$ cat config.mk
export PLATFORM = ihp-sg13g2
export DESIGN_NAME = mdl_bdi_byte_assembler
export DESIGN_NICKNAME = d
export VERILOG_FILES = /design/src/rtl/mdl_bdi_byte_assembler.sv
export SDC_FILE = /design/constraint.sdc
export NUM_CORES = 1
export LEC_CHECK = 0
export BUFFER_PORTS_ARGS = -buffer_cell sg13g2_buf_4
export CORE_MARGIN = 20
export CORE_UTILIZATION = 25
export CTS_CLUSTER_DIAMETER = 100
export DETAILED_ROUTE_END_ITERATION = 8
export GPL_TIMING_DRIVEN = 0
export PLACE_DENSITY = 0.45
export SYNTH_ARGS = -nofsm -noshare
export SYNTH_HDL_FRONTEND = slang
export SYNTH_SLANG_ARGS = --single-unit
$ cat constraint.sdc
create_clock -name i_MCLK -period 3.56 [get_ports i_MCLK]
set_input_delay 0.178 -clock i_MCLK [delete_from_list [all_inputs] [get_ports i_MCLK]]
set_output_delay 0.178 -clock i_MCLK [all_outputs]
set_load 0.02 [all_outputs]
$ cat src/rtl/mdl_bdi_byte_assembler.sv
// mdl_bdi_byte_assembler
// Packs the serial bubble data stream into LSB-first bytes, tracks a per-page
// checksum and byte count, and queues finished bytes in a small FWFT FIFO
// toward the CPU/DMA read side.
module mdl_bdi_byte_assembler #(
    parameter int PAGE_BYTES = 64,
    parameter int FIFO_DEPTH = 4
) (
    input  logic                          i_MCLK,
    input  logic                          i_SYS_RST_n,
    input  logic                          i_CLK2M_PCEN_n,
    input  logic                          i_PAGE_START,
    input  logic                          i_BIT_VALID,
    input  logic                          i_SUPBD_ACT_n,
    input  logic                          i_MUXED_BDI,
    output logic [7:0]                    o_BYTE_DATA,
    output logic                          o_BYTE_VALID,
    input  logic                          i_BYTE_READY,
    output logic [$clog2(FIFO_DEPTH):0]   o_FIFO_LEVEL,
    output logic [7:0]                    o_CHKSUM,
    output logic                          o_PAGE_DONE,
    output logic                          o_OVERRUN,
    output logic                          o_BUSY
);

    localparam int PW = $clog2(FIFO_DEPTH);
    localparam int LW = PW + 1;
    localparam int BW = $clog2(PAGE_BYTES + 1);
    localparam logic [BW-1:0] LAST_BYTE = BW'(PAGE_BYTES - 1);
    localparam logic [LW-1:0] FULL_LVL  = LW'(FIFO_DEPTH);

    typedef enum logic [1:0] {
        ST_IDLE     = 2'd0,
        ST_ASSEMBLE = 2'd1,
        ST_DONE     = 2'd2
    } state_t;

    state_t           state_q, state_d;
    logic [2:0]       bit_cnt_q, bit_cnt_d;
    logic [7:0]       shift_q, shift_d;
    logic [BW-1:0]    byte_cnt_q, byte_cnt_d;
    logic [7:0]       chksum_q, chksum_d;
    logic             page_done_q, page_done_d;
    logic             overrun_q, overrun_d;

    logic [PW-1:0]    wr_ptr_q, wr_ptr_d;
    logic [PW-1:0]    rd_ptr_q, rd_ptr_d;
    logic [LW-1:0]    level_q, level_d;
    logic [7:0]       head_q, head_d;
    logic [7:0]       mem_q [FIFO_DEPTH];

    logic             bit_en;
    logic             start;
    logic             accept;
    logic             byte_done;
    logic             last_byte;
    logic [7:0]       new_byte;
    logic             fifo_full;
    logic             fifo_empty;
    logic             push;
    logic             pop;
    logic [PW-1:0]    rd_nxt;

    // Bit-side strobes: enable, page start, and the byte being completed
    always_comb begin
        bit_en    = ~i_CLK2M_PCEN_n;
        start     = bit_en & i_PAGE_START;
        new_byte  = {i_MUXED_BDI, shift_q[7:1]};
        byte_done = accept & (bit_cnt_q == 3'd7);
        last_byte = byte_done & (byte_cnt_q == LAST_BYTE);
    end

    // FSM state register
    always_ff @(posedge i_MCLK or negedge i_SYS_RST_n) begin
        if (!i_SYS_RST_n) state_q <= ST_IDLE;
        else if (bit_en)  state_q <= state_d;
    end

    // FSM next state: a page start always (re)enters ASSEMBLE
    always_comb begin
        state_d = state_q;
        if (start)
            state_d = ST_ASSEMBLE;
        else if (state_q == ST_ASSEMBLE && last_byte)
            state_d = ST_DONE;
    end

    // FSM outputs: bit acceptance is suppressed on the page-start edge
    always_comb begin
        o_BUSY = (state_q == ST_ASSEMBLE);
        accept = bit_en & ~i_PAGE_START & (state_q == ST_ASSEMBLE)
                 & i_BIT_VALID & i_SUPBD_ACT_n;
    end

    // Page datapath next-state: shift register, counters, checksum, flags
    always_comb begin
        shift_d     = shift_q;
        bit_cnt_d   = bit_cnt_q;
        byte_cnt_d  = byte_cnt_q;
        chksum_d    = chksum_q;
        page_done_d = page_done_q;
        overrun_d   = overrun_q;
        if (start) begin
            shift_d     = '0;
            bit_cnt_d   = '0;
            byte_cnt_d  = '0;
            chksum_d    = '0;
            page_done_d = 1'b0;
            overrun_d   = 1'b0;
        end else if (accept) begin
            // shift right so the first accepted bit ends up in bit 0
            shift_d   = new_byte;
            bit_cnt_d = bit_cnt_q + 3'd1;
            if (byte_done) begin
                chksum_d   = chksum_q + new_byte;
                byte_cnt_d = byte_cnt_q + BW'(1);
                if (last_byte)
                    page_done_d = 1'b1;
                // byte lost when the FIFO cannot take it this edge
                if (fifo_full && !pop)
                    overrun_d = 1'b1;
            end
        end
    end

    // Page datapath registers, gated by the bit-side enable
    always_ff @(posedge i_MCLK or negedge i_SYS_RST_n) begin
        if (!i_SYS_RST_n) begin
            shift_q     <= '0;
            bit_cnt_q   <= '0;
            byte_cnt_q  <= '0;
            chksum_q    <= '0;
            page_done_q <= 1'b0;
            overrun_q   <= 1'b0;
        end else if (bit_en) begin
            shift_q     <= shift_d;
            bit_cnt_q   <= bit_cnt_d;
            byte_cnt_q  <= byte_cnt_d;
            chksum_q    <= chksum_d;
            page_done_q <= page_done_d;
            overrun_q   <= overrun_d;
        end
    end

    // FIFO control: pop on every clock, push only from a completed byte
    always_comb begin
        fifo_full  = (level_q == FULL_LVL);
        fifo_empty = (level_q == '0);
        pop        = ~fifo_empty & i_BYTE_READY;
        push       = byte_done & (~fifo_full | pop);
        rd_nxt     = rd_ptr_q + PW'(1);
        wr_ptr_d   = push ? wr_ptr_q + PW'(1) : wr_ptr_q;
        rd_ptr_d   = pop  ? rd_nxt : rd_ptr_q;
        level_d    = level_q;
        case ({push, pop})
            2'b10:   level_d = level_q + LW'(1);
            2'b01:   level_d = level_q - LW'(1);
            default: level_d = level_q;
        endcase
    end

    // FWFT head register: holds the last byte once the FIFO drains
    always_comb begin
        head_d = head_q;
        if (pop) begin
            if (level_q == LW'(1))
                head_d = push ? new_byte : head_q;
            else
                head_d = mem_q[rd_nxt];
        end else if (push && fifo_empty) begin
            head_d = new_byte;
        end
    end

    // FIFO pointer, level and head registers (every clock edge)
    always_ff @(posedge i_MCLK or negedge i_SYS_RST_n) begin
        if (!i_SYS_RST_n) begin
            wr_ptr_q <= '0;
            rd_ptr_q <= '0;
            level_q  <= '0;
            head_q   <= '0;
        end else begin
            wr_ptr_q <= wr_ptr_d;
            rd_ptr_q <= rd_ptr_d;
            level_q  <= level_d;
            head_q   <= head_d;
        end
    end

    // FIFO storage; contents are don't-care until the level covers them
    always_ff @(posedge i_MCLK) begin
        if (push) mem_q[wr_ptr_q] <= new_byte;
    end

    // Output drive
    always_comb begin
        o_BYTE_DATA  = head_q;
        o_BYTE_VALID = ~fifo_empty;
        o_FIFO_LEVEL = level_q;
        o_CHKSUM     = chksum_q;
        o_PAGE_DONE  = page_done_q;
        o_OVERRUN    = overrun_q;
    end

endmodule

==> results of run 1 <==
routing by layer:
layer	GRT usage (%)	routed length (microns)	vias to the layer above
Metal3	7.60	6250	22
Metal1	-	-	1501
Metal2	10.6	6890	1221
Metal5	0	0	-
Metal4	0	114	0
logic make-up after synthesis:
kind of cell	count (synthesis)	synth area share [%]
and+or+nand+nor	123	15.8
DFF	75	53.6
AOI/OAI and AO/OA	63	8.95
muxes	40	12.9
buffers and inverters	33	4.42
xor gates and xnor gates	20	4.24
other	1	0.106
power groups by stage:
stage | sequential, mW | combinational, mW | clock [mW]
floorplan | 1.30 | 0.212 | 0
finish | 1.26 | 0.369 | 0.963
CTS | 1.27 | 0.378 | 0.981
global route | 1.27 | 0.397 | 1.02
detailed placement | 1.28 | 0.377 | 0
global placement | 1.27 | 0.368 | 0
placed cells by master, fill, tap and decap left out, types with 3 or more instances in the layout:
cell      count
dfrbpq_1     75
buf_1        42
nand2_1      37
buf_4        32
mux2_1       32
tiehi        32
nor2_1       28
o21ai_1      28
a21oi_1      23
buf_16       16
inv_1        14
xnor2_1      12
nand3_1      10
nor2b_1       9
mux4_1        8
xor2_1        8
nand2b_1      5
nor3_1        5
or2_1         5
buf_2         5
nor4_1        5
a21o_1        5
buf_8         4
a22oi_1       4
and2_1        3
nand4_1       3
a221oi_1      3
worst min path at each step:
stage,startpoint,end,slack [ps]
3_5_place_dp,mem_q[3][6],mem_q[3][6],280
2_1_floorplan,mem_q[2][5],mem_q[2][5],260
3_3_place_gp,mem_q[3][5],mem_q[3][5],270
5_1_grt,i_BYTE_READY,rd_ptr_q[1],60
4_1_cts,i_BYTE_READY,rd_ptr_q[1],60
6_report,i_BYTE_READY,rd_ptr_q[1],80
state kept, by name, indices dropped and copies added, names as in the netlist:
register and flops:
bit_cnt_q 3, byte_cnt_q 7, mem_q 32, o_BYTE_DATA 8, o_CHKSUM 8, o_FIFO_LEVEL 3
o_OVERRUN 1, rd_ptr_q 2, shift_q 7, state_q 2, wr_ptr_q 2
final cells by class:
class                      instances  area, sq um  share of cell area [%]
clock inverter                     5         27.2                   0.321
sequential                        75         3670                    43.3
clock buffer                      17          749                    8.83
multi-input combinational        246         2870                    33.8
buffer                            24          254                    2.99
inverter                           9         49.0                   0.577
tie                               32          232                    2.74
timing repair buffer              58          631                    7.44
per-stage QoR:
stage | total power, mW | hold slack, ps | util (%) | std cells | setup WS [ps]
detailed placement | 1.65 | 278 | 28.7 | 444 | 1600
global route | 2.69 | 60.0 | 31.6 | 466 | 1440
finish | 2.60 | 79.6 | 31.6 | 466 | 1680
global placement | 1.64 | 274 | 27.9 | 415 | 1800
floorplan | 1.51 | 262 | - | 386 | 2130
CTS | 2.62 | 63.2 | 31.6 | 466 | 1630
critical path: stages, from the launching register on:
cell and delay (ps):
dfrbpq_1 190, nor2b_2 130, and3_1 140, buf_8 80
buf_1 160, nand4_1 260, nor4_2 520, mux2_1 270
==> flow_summary.yaml, run 1 <==
power_and_ir_drop:
  cellLeakagePower_nw: 1190
  vdd_drop_max_uv: 9140
  p_clk_share_pct: 37.1
  netSwitchingFraction_pct: 18.4
  p_int_mw: 2.12
  p_per_area_mw_per_mm2: 306
  switching_power_mw: 0.478
  pwr-share-seq_pct: 48.7
  power_frac_comb_pct: 14.2
global_route:
  overflow: 0
  grt_start_max_net_pins: 17
  gr-usage-all-layers_pct: 4.46
  grt_pass1_vias: 2996
  grt_pass1_wl_microns: 20700
  antenna_found_initial: 0
yosys:
  yosys-top-cells-count: "dfrbpq_1, nand2_1, mux2_1"
  ys.flop_type: "dfrbpq_1"
  yosysSeqAreaShare_pct: 53.6
  post-synth-top-count-cell: "dfrbpq_1"
  postSynthCellCount: 355
  synth_seq_cells: 75
  synth_top_cell_area_share_pct: 53.6
  synth_area_leaders: "dfrbpq_1, mux2_1, mux4_1"
  avgSynthCellArea_sq_um: 19.3
  synth_area_sq_mm: 0.00685
  post_synth_num_cell_types: 36
  yosysTopAreaCell: "dfrbpq_1"
  ys.warnings.count: 1
hold_path:
  hold_class: "input pin to register"
  hold_depth: 3
placement:
  portBuffers: 29
  dp_hpwl_microns: 9990
  routabilityCongestion: 0.494
  place_area_sq_mm: 0.00771
setup_path:
  critical_path_required_ps: 3730
  r2r-end: "mem_q[1][5]"
  r2r_start: "state_q[0]"
  startpoint: "state_q[0]"
  cp-end-kind: "register"
  rrSetupSlack_ps: 1680
  crit_type: "register to register"
  worstSetupStartpointType: "register"
  cp.arrival_ps: 2050
  cp_max_fo: 8
  endpoint: "mem_q[1][5]"
  reg2regPathDepth: 7
run_status:
  status: "complete, but fails checks"
  violations: "fanout limit"
sta:
  fin_tns_setup_ps: 0
  setup_viol_count_final: 0
  finalHoldViolCount: 0
  drv_fanout: 1
  relSlewSlack_pct: 76.3
  rsz0062_at_grt: "false"
  clock_skew_ps: 7.77
  drv_slew: 0
  fin_crit_ps: 1880
  period_share_pct: 52.8
  tightest_slew_ps: 595
  max_clock_freq_mhz: 532
layout:
  insertedDiodeCount: 0
  final_layout_size_suffix_gt1_share_pct: 13.5
  final_area_sq_mm: 0.00849
  fillers: 1783
  area_delta_synth_final_pct: 23.8
  fin_nets: 471
die:
  io_pins: 31
  dieArea_sq_mm: 0.0423
  die_x_microns: 206
  dieHeight_microns: 206
  core-area_sq_mm: 0.0268
  taps: 0
  start_util_pct: 25.5
  rows: 43
drt:
  drtPass1Iterations: 4
  vias_per_cell: 5.89
  routedWlPerCell_microns: 28.4
  drc: 0
  drt_iter0_drc: 83
  routed_wl_microns: 13300
  via_count: 2744
  ant_nets: 0
clock_network:
  root_buffer: "buf_8"
  cts_max_level: 4
  cts_tree: "built"
  clock_sinks: 75
  post_cts_resized: 0
  ctsHoldBuffers: 0
  clkTransAtPathRegs_ps: 30
  clk_latency_ps: 300
  numCtsBuffers: 17
  clockBufferDepth: 2
  post-cts-setup-buffers: 0
job:
  max_cap_violations: 0
No activity file was read; power rests on OpenSTA's default activity.
==> run 2, diff against run 1 <==
--- a/config.mk
+++ b/config.mk
@@ -11,7 +11,7 @@
 export CTS_CLUSTER_DIAMETER = 100
 export DETAILED_ROUTE_END_ITERATION = 8
 export GPL_TIMING_DRIVEN = 0
-export PLACE_DENSITY = 0.45
+export PLACE_DENSITY = 0.47
 export SYNTH_ARGS = -nofsm -noshare
 export SYNTH_HDL_FRONTEND = slang
 export SYNTH_SLANG_ARGS = --single-unit
==> constraint.sdc (replaced) <==
create_clock -name i_MCLK -period 1.6 [get_ports i_MCLK]
set_input_delay 0.08 -clock i_MCLK [delete_from_list [all_inputs] [get_ports i_MCLK]]
set_output_delay 0.08 -clock i_MCLK [all_outputs]
set_load 0.02 [all_outputs]
==> flow_summary.yaml, run 2 (synthesis results as in run 1) <==
sta:
  tightest_slew_ps: 413
  max_clock_freq_mhz: 669
  finalHoldViolCount: 0
  fin_tns_setup_ps: 0
  period_share_pct: 93.4
  relSlewSlack_pct: 83.5
  hold_slack_ps: 67.0
  clock_skew_ps: 4.63
  drv_fanout: 1
  fin_ws_ps: 106
  fin_crit_ps: 1490
  drv_slew: 0
  setup_viol_count_final: 0
power_and_ir_drop:
  netSwitchingFraction_pct: 18.7
  p_per_area_mw_per_mm2: 664
  pwr-share-seq_pct: 48.3
  switching_power_mw: 1.09
  p_clk_share_pct: 37.1
  power_mw: 5.82
  p_int_mw: 4.73
  vdd_drop_max_uv: 25900
  power_frac_comb_pct: 14.5
  cellLeakagePower_nw: 1180
setup_path:
  r2r_start: "shift_q[2]"
  critical_path_required_ps: 1780
  crit_top_cell: "buf_8"
  reg2regPathDepth: 10
  startpoint: "shift_q[2]"
  cp-end-kind: "register"
  cp_slowest_cell: "or4_1"
  crit_type: "register to register"
  cp_slowest_stage_delay_ps: 200
  path_cells: "buf_8 -> buf_8 -> a22oi_1 -> o21ai_1 -> nand2_2 -> a221oi_1 -> buf_2 -> or2_1 -> nor4_1 -> or4_1"
  cp.arrival_ps: 1670
  cp_max_fo: 8
  worstSetupStartpointType: "register"
die:
  io_pins: 31
  dieHeight_microns: 206
  rows: 43
  core-area_sq_mm: 0.0268
  start_util_pct: 25.5
  taps: 0
  dieArea_sq_mm: 0.0423
  die_x_microns: 206
drt:
  routed_wl_microns: 13500
  ant_nets: 0
  routedWlPerCell_microns: 27.5
  via_count: 2869
  drc: 0
  wl_metal4_microns: 100
  vias_per_cell: 5.87
  drtPass1Iterations: 4
  metal2Wirelength_microns: 7200
  wl_metal3_microns: 6170
  drt_iter0_drc: 77
  top_layer: "Metal4"
layout:
  fin_cells: 489
  final_layout_size_suffix_gt1_share_pct: 16.2
  area_delta_synth_final_pct: 27.9
  layout_common_cells: "dfrbpq_1, buf_1, nand2_1, buf_4"
  fin_nets: 494
  largest_register_ffs: 32
  final_area_sq_mm: 0.00877
  final_common_cell: "dfrbpq_1"
  insertedDiodeCount: 0
  largest-register: "mem_q"
  postLayoutCoreUtil_pct: 32.7
clock_network:
  clkTransAtPathRegs_ps: 30
  numCtsBuffers: 17
  clock_sinks: 75
  clockBufferDepth: 2
  clk_latency_ps: 300
  cts_tree: "built"
  root_buffer: "buf_8"
  cts_max_level: 4
global_route:
  gr-usage-all-layers_pct: 4.44
  grt_pass1_wl_microns: 20600
  grt_start_max_net_pins: 17
  overflow: 0
  antenna_found_initial: 0
  grt_pass1_vias: 3040
placement:
  dp_cells: 444
  portBuffers: 29
  pre_cts_slack_ps: -344
  place_area_sq_mm: 0.00771
  dp_hpwl_microns: 9870
  routabilityCongestion: 0.487
run_status:
  status: "complete, but fails checks"
  violations: "fanout limit"
job:
  max_cap_violations: 0
hold_path:
  hold_depth: 3
  worstHoldStart: "i_CLK2M_PCEN_n"
  hold_class: "input pin to register"
[run 2: changes by cell type in the layout (fill, tap and decap cells not counted), sizes merged]
cell	previous run	this run
dlygate4sd3	0	2
buf	99	120
[run 2: critical path: cells and delay by family, from the launching register on]
family | cells | cell delay (ps)
flip-flops | 1 | 180
buffers and inverters | 3 | 270
AO/OA/AOI/OAI | 3 | 440
AND/OR/NAND/NOR | 4 | 470
[run 2: path summary, 6_finish.rpt]
check                                       end  slack, ps
worst min-delay path                 state_q[1]         70
worst max register to register      o_CHKSUM[7]        110
worst max-delay path                o_CHKSUM[7]        110
max in group asynchronous          bit_cnt_q[0]       1180
worst min register to register        o_OVERRUN        290
min in group asynchronous       o_FIFO_LEVEL[2]        190
[run 2: per-layer routing]
metal   up-vias  global-route usage (%)
Metal3       28                    7.50
Metal4        0                       0
Metal5        -                       0
Metal2     1296                    10.6
Metal1     1545                       -
[run 2: layout make-up]
type,count,area (sq um)
tie,32,232
buffer,24,259
timing repair buffer,81,885
clock inverter,5,27.2
clock buffer,17,749
sequential,75,3670
inverter,9,49.0
fill,1741,18100
multi-input combinational,246,2890
[run 2: timing repair]
action / CTS / global route
pin swaps: 4 / 10
endpoints found under the hold margin: 4 / 0
setup buffers: 9 / 12
hold buffers: 2 / 0
setup endpoints to repair: 47 / 43
gates resized for setup: 7 / 13
[run 2: power by group through the flow]
stage	Clock (mW)	Combinational, mW	Sequential (mW)
global placement	0	0.817	2.83
detailed placement	0	0.844	2.84
global route	2.28	0.908	2.83
finish	2.16	0.845	2.81
CTS	2.20	0.851	2.82
floorplan	0	0.472	2.89
==> run 3, diff against run 2 <==
--- a/config.mk
+++ b/config.mk
@@ -7,11 +7,11 @@
 export LEC_CHECK = 0
 export BUFFER_PORTS_ARGS = -buffer_cell sg13g2_buf_4
 export CORE_MARGIN = 20
-export CORE_UTILIZATION = 25
+export CORE_UTILIZATION = 50
 export CTS_CLUSTER_DIAMETER = 100
 export DETAILED_ROUTE_END_ITERATION = 8
 export GPL_TIMING_DRIVEN = 0
-export PLACE_DENSITY = 0.47
+export PLACE_DENSITY = 0.78
 export SYNTH_ARGS = -nofsm -noshare
 export SYNTH_HDL_FRONTEND = slang
 export SYNTH_SLANG_ARGS = --single-unit
==> flow_summary.yaml, run 3 (synthesis results as in run 1) <==
clock_network:
  clock_sinks: 75
  root_buffer: "buf_4"
  clk_latency_ps: 340
  clockBufferDepth: 2
  cts_max_level: 4
  cts_tree: "built"
  numCtsBuffers: 17
  clkTransAtPathRegs_ps: 30
layout:
  fin_cells: 483
  fin_nets: 488
  layout_common_cells: "dfrbpq_1, buf_1, nand2_1"
  insertedDiodeCount: 0
  fillers: 641
  largest_register_ffs: 32
  multi_input_area_sq_mm: 0.00288
  final_layout_size_suffix_gt1_share_pct: 16.8
  area_delta_synth_final_pct: 21.6
  largest-register: "mem_q"
  regArea_sq_mm: 0.00368
  final_common_cell: "dfrbpq_1"
sta:
  max_clock_freq_mhz: 659
  finalHoldViolCount: 0
  tightest_slew_ps: 400
  fin_crit_ps: 1520
  drv_slew: 0
  drv_fanout: 1
  relSlewSlack_pct: 84.0
  clock_skew_ps: 4.39
  period_share_pct: 94.8
  setup_viol_count_final: 0
global_route:
  use_metal3_pct: 11.6
  metal2_usage_pct: 17.0
  antenna_found_initial: 0
  grt_pass1_vias: 3026
  grt_use_metal4_pct: 0.150
  grt_start_max_net_pins: 17
  overflow: 0
  grt_pass1_wl_microns: 19200
  busiest_layer: "Metal2"
  gr-usage-all-layers_pct: 7.02
setup_path:
  path_cells: "buf_8 -> buf_4 -> a22oi_1 -> o21ai_1 -> nand2_2 -> a221oi_1 -> buf_2 -> or2_1 -> nor4_1 -> or4_1"
  cp_max_fo: 8
  cp.depth: 10
  crit_type: "register to register"
  startpoint: "shift_q[1]"
  endpoint: "o_CHKSUM[7]"
  cp_slowest_stage_delay_ps: 210
  worst-path-buf-inv: 3
  r2r_start: "shift_q[1]"
  reg2regPathDepth: 10
  path_delay_family: "simple AND/OR/NAND/NOR gates"
  critical_path_required_ps: 1820
  rrSetupSlack_ps: 80
  cp-end-kind: "register"
  worstSetupStartpointType: "register"
  cp_slowest_cell: "or4_1"
  r2r-end: "o_CHKSUM[7]"
  cp.arrival_ps: 1730
drt:
  routed_wl_microns: 12200
  drc: 0
  drtPass1Iterations: 4
  ant_nets: 0
  drt_iter0_drc: 91
  via_count: 2889
  routedWlPerCell_microns: 25.2
  vias_per_cell: 5.98
die:
  dieHeight_microns: 157
  core-area_sq_mm: 0.0132
  dieArea_sq_mm: 0.0247
  die_x_microns: 157
  taps: 0
  start_util_pct: 51.8
  rows: 30
  io_pins: 31
placement:
  dp_cells: 444
  portBuffers: 29
  routabilityCongestion: 0.492
  dp_hpwl_microns: 8910
job:
  max_cap_violations: 0
power_and_ir_drop:
  power_mw: 4.93
  cellLeakagePower_nw: 362
  p_per_area_mw_per_mm2: 592
  vdd_drop_max_uv: 10100
hold_path:
  worstHoldStart: "i_CLK2M_PCEN_n"
  hold_class: "input pin to register"
run_status:
  violations: "fanout limit"
  status: "complete, but fails checks"
run 3: cell types whose count changed in the layout (fill, tap and decap cells not counted), moves of 2 or more:
cell / before / now
buf_1: 50 / 43
buf_16: 16 / 0
buf_2: 12 / 16
buf_8: 6 / 20
dfrbpq_1: 75 / 73
dfrbpq_2: 0 / 2
run 3: layout make-up:
type	count	share of cell area, %
clock buffer	17	4.70
inverter	9	0.588
buffer	24	3.05
clock inverter	5	0.327
timing repair buffer	75	9.88
multi-input combinational	246	34.5
tie	32	2.79
sequential	75	44.1
run 3: per-layer routing:
| layer | vias up | routed length [microns] |
|---|---|---|
| Metal1 | 1525 | - |
| Metal3 | 49 | 5510 |
| Metal4 | 0 | 284 |
| Metal2 | 1315 | 6370 |
| Metal5 | - | 0 |
run 3: where the power goes:
group	switching (mW)	internal [mW]
sequential	0.0676	2.74
combinational	0.373	0.476
clock	0.509	0.763
run 3: worst min-delay path by stage:
stage / slack, ps / endpoint / depth (start not counted)
3_3_place_gp: 270 / mem_q[3][5] / 2
4_1_cts: 6 / state_q[1] / 3
2_1_floorplan: 180 / bit_cnt_q[0] / 0
6_report: 20 / state_q[1] / 3
5_1_grt: 6 / state_q[1] / 3
3_5_place_dp: 280 / mem_q[2][6] / 2
run 3: worst reg2reg max path, stage by stage (launching register included):
cell      delay, ps
dfrbpq_2        190
buf_8            70
buf_4           100
a22oi_1          80
o21ai_1         180
nand2_2          80
a221oi_1        160
buf_2           120
or2_1           120
nor4_1           70
or4_1           210
run 3: timing repair:
action                                  in CTS  in global routing
hold buffers                                 2                  0
pin swaps                                    5                  6
endpoints found under the setup margin      48                 27
gates resized for setup                      5                 12
endpoints found under the hold margin        7                  0
setup buffers                                7                  8
run 3: per-stage QoR:
| stage | hold slack (ps) | setup TNS (ps) | instance area (sq um) | util, % | setup WS, ps |
|---|---|---|---|---|---|
| floorplan | 177 | 0 | 7080 | - | 171 |
| global placement | 272 | -157 | 7500 | 56.7 | -21.5 |
| detailed placement | 276 | -6170 | 7710 | 58.3 | -264 |
| CTS | 6.01 | 0 | 8240 | 62.3 | 15.6 |
| global route | 6.31 | -14.3 | 8340 | 63.0 | -10.4 |
| finish | 21.2 | 0 | 8340 | 63.0 | 82.6 |
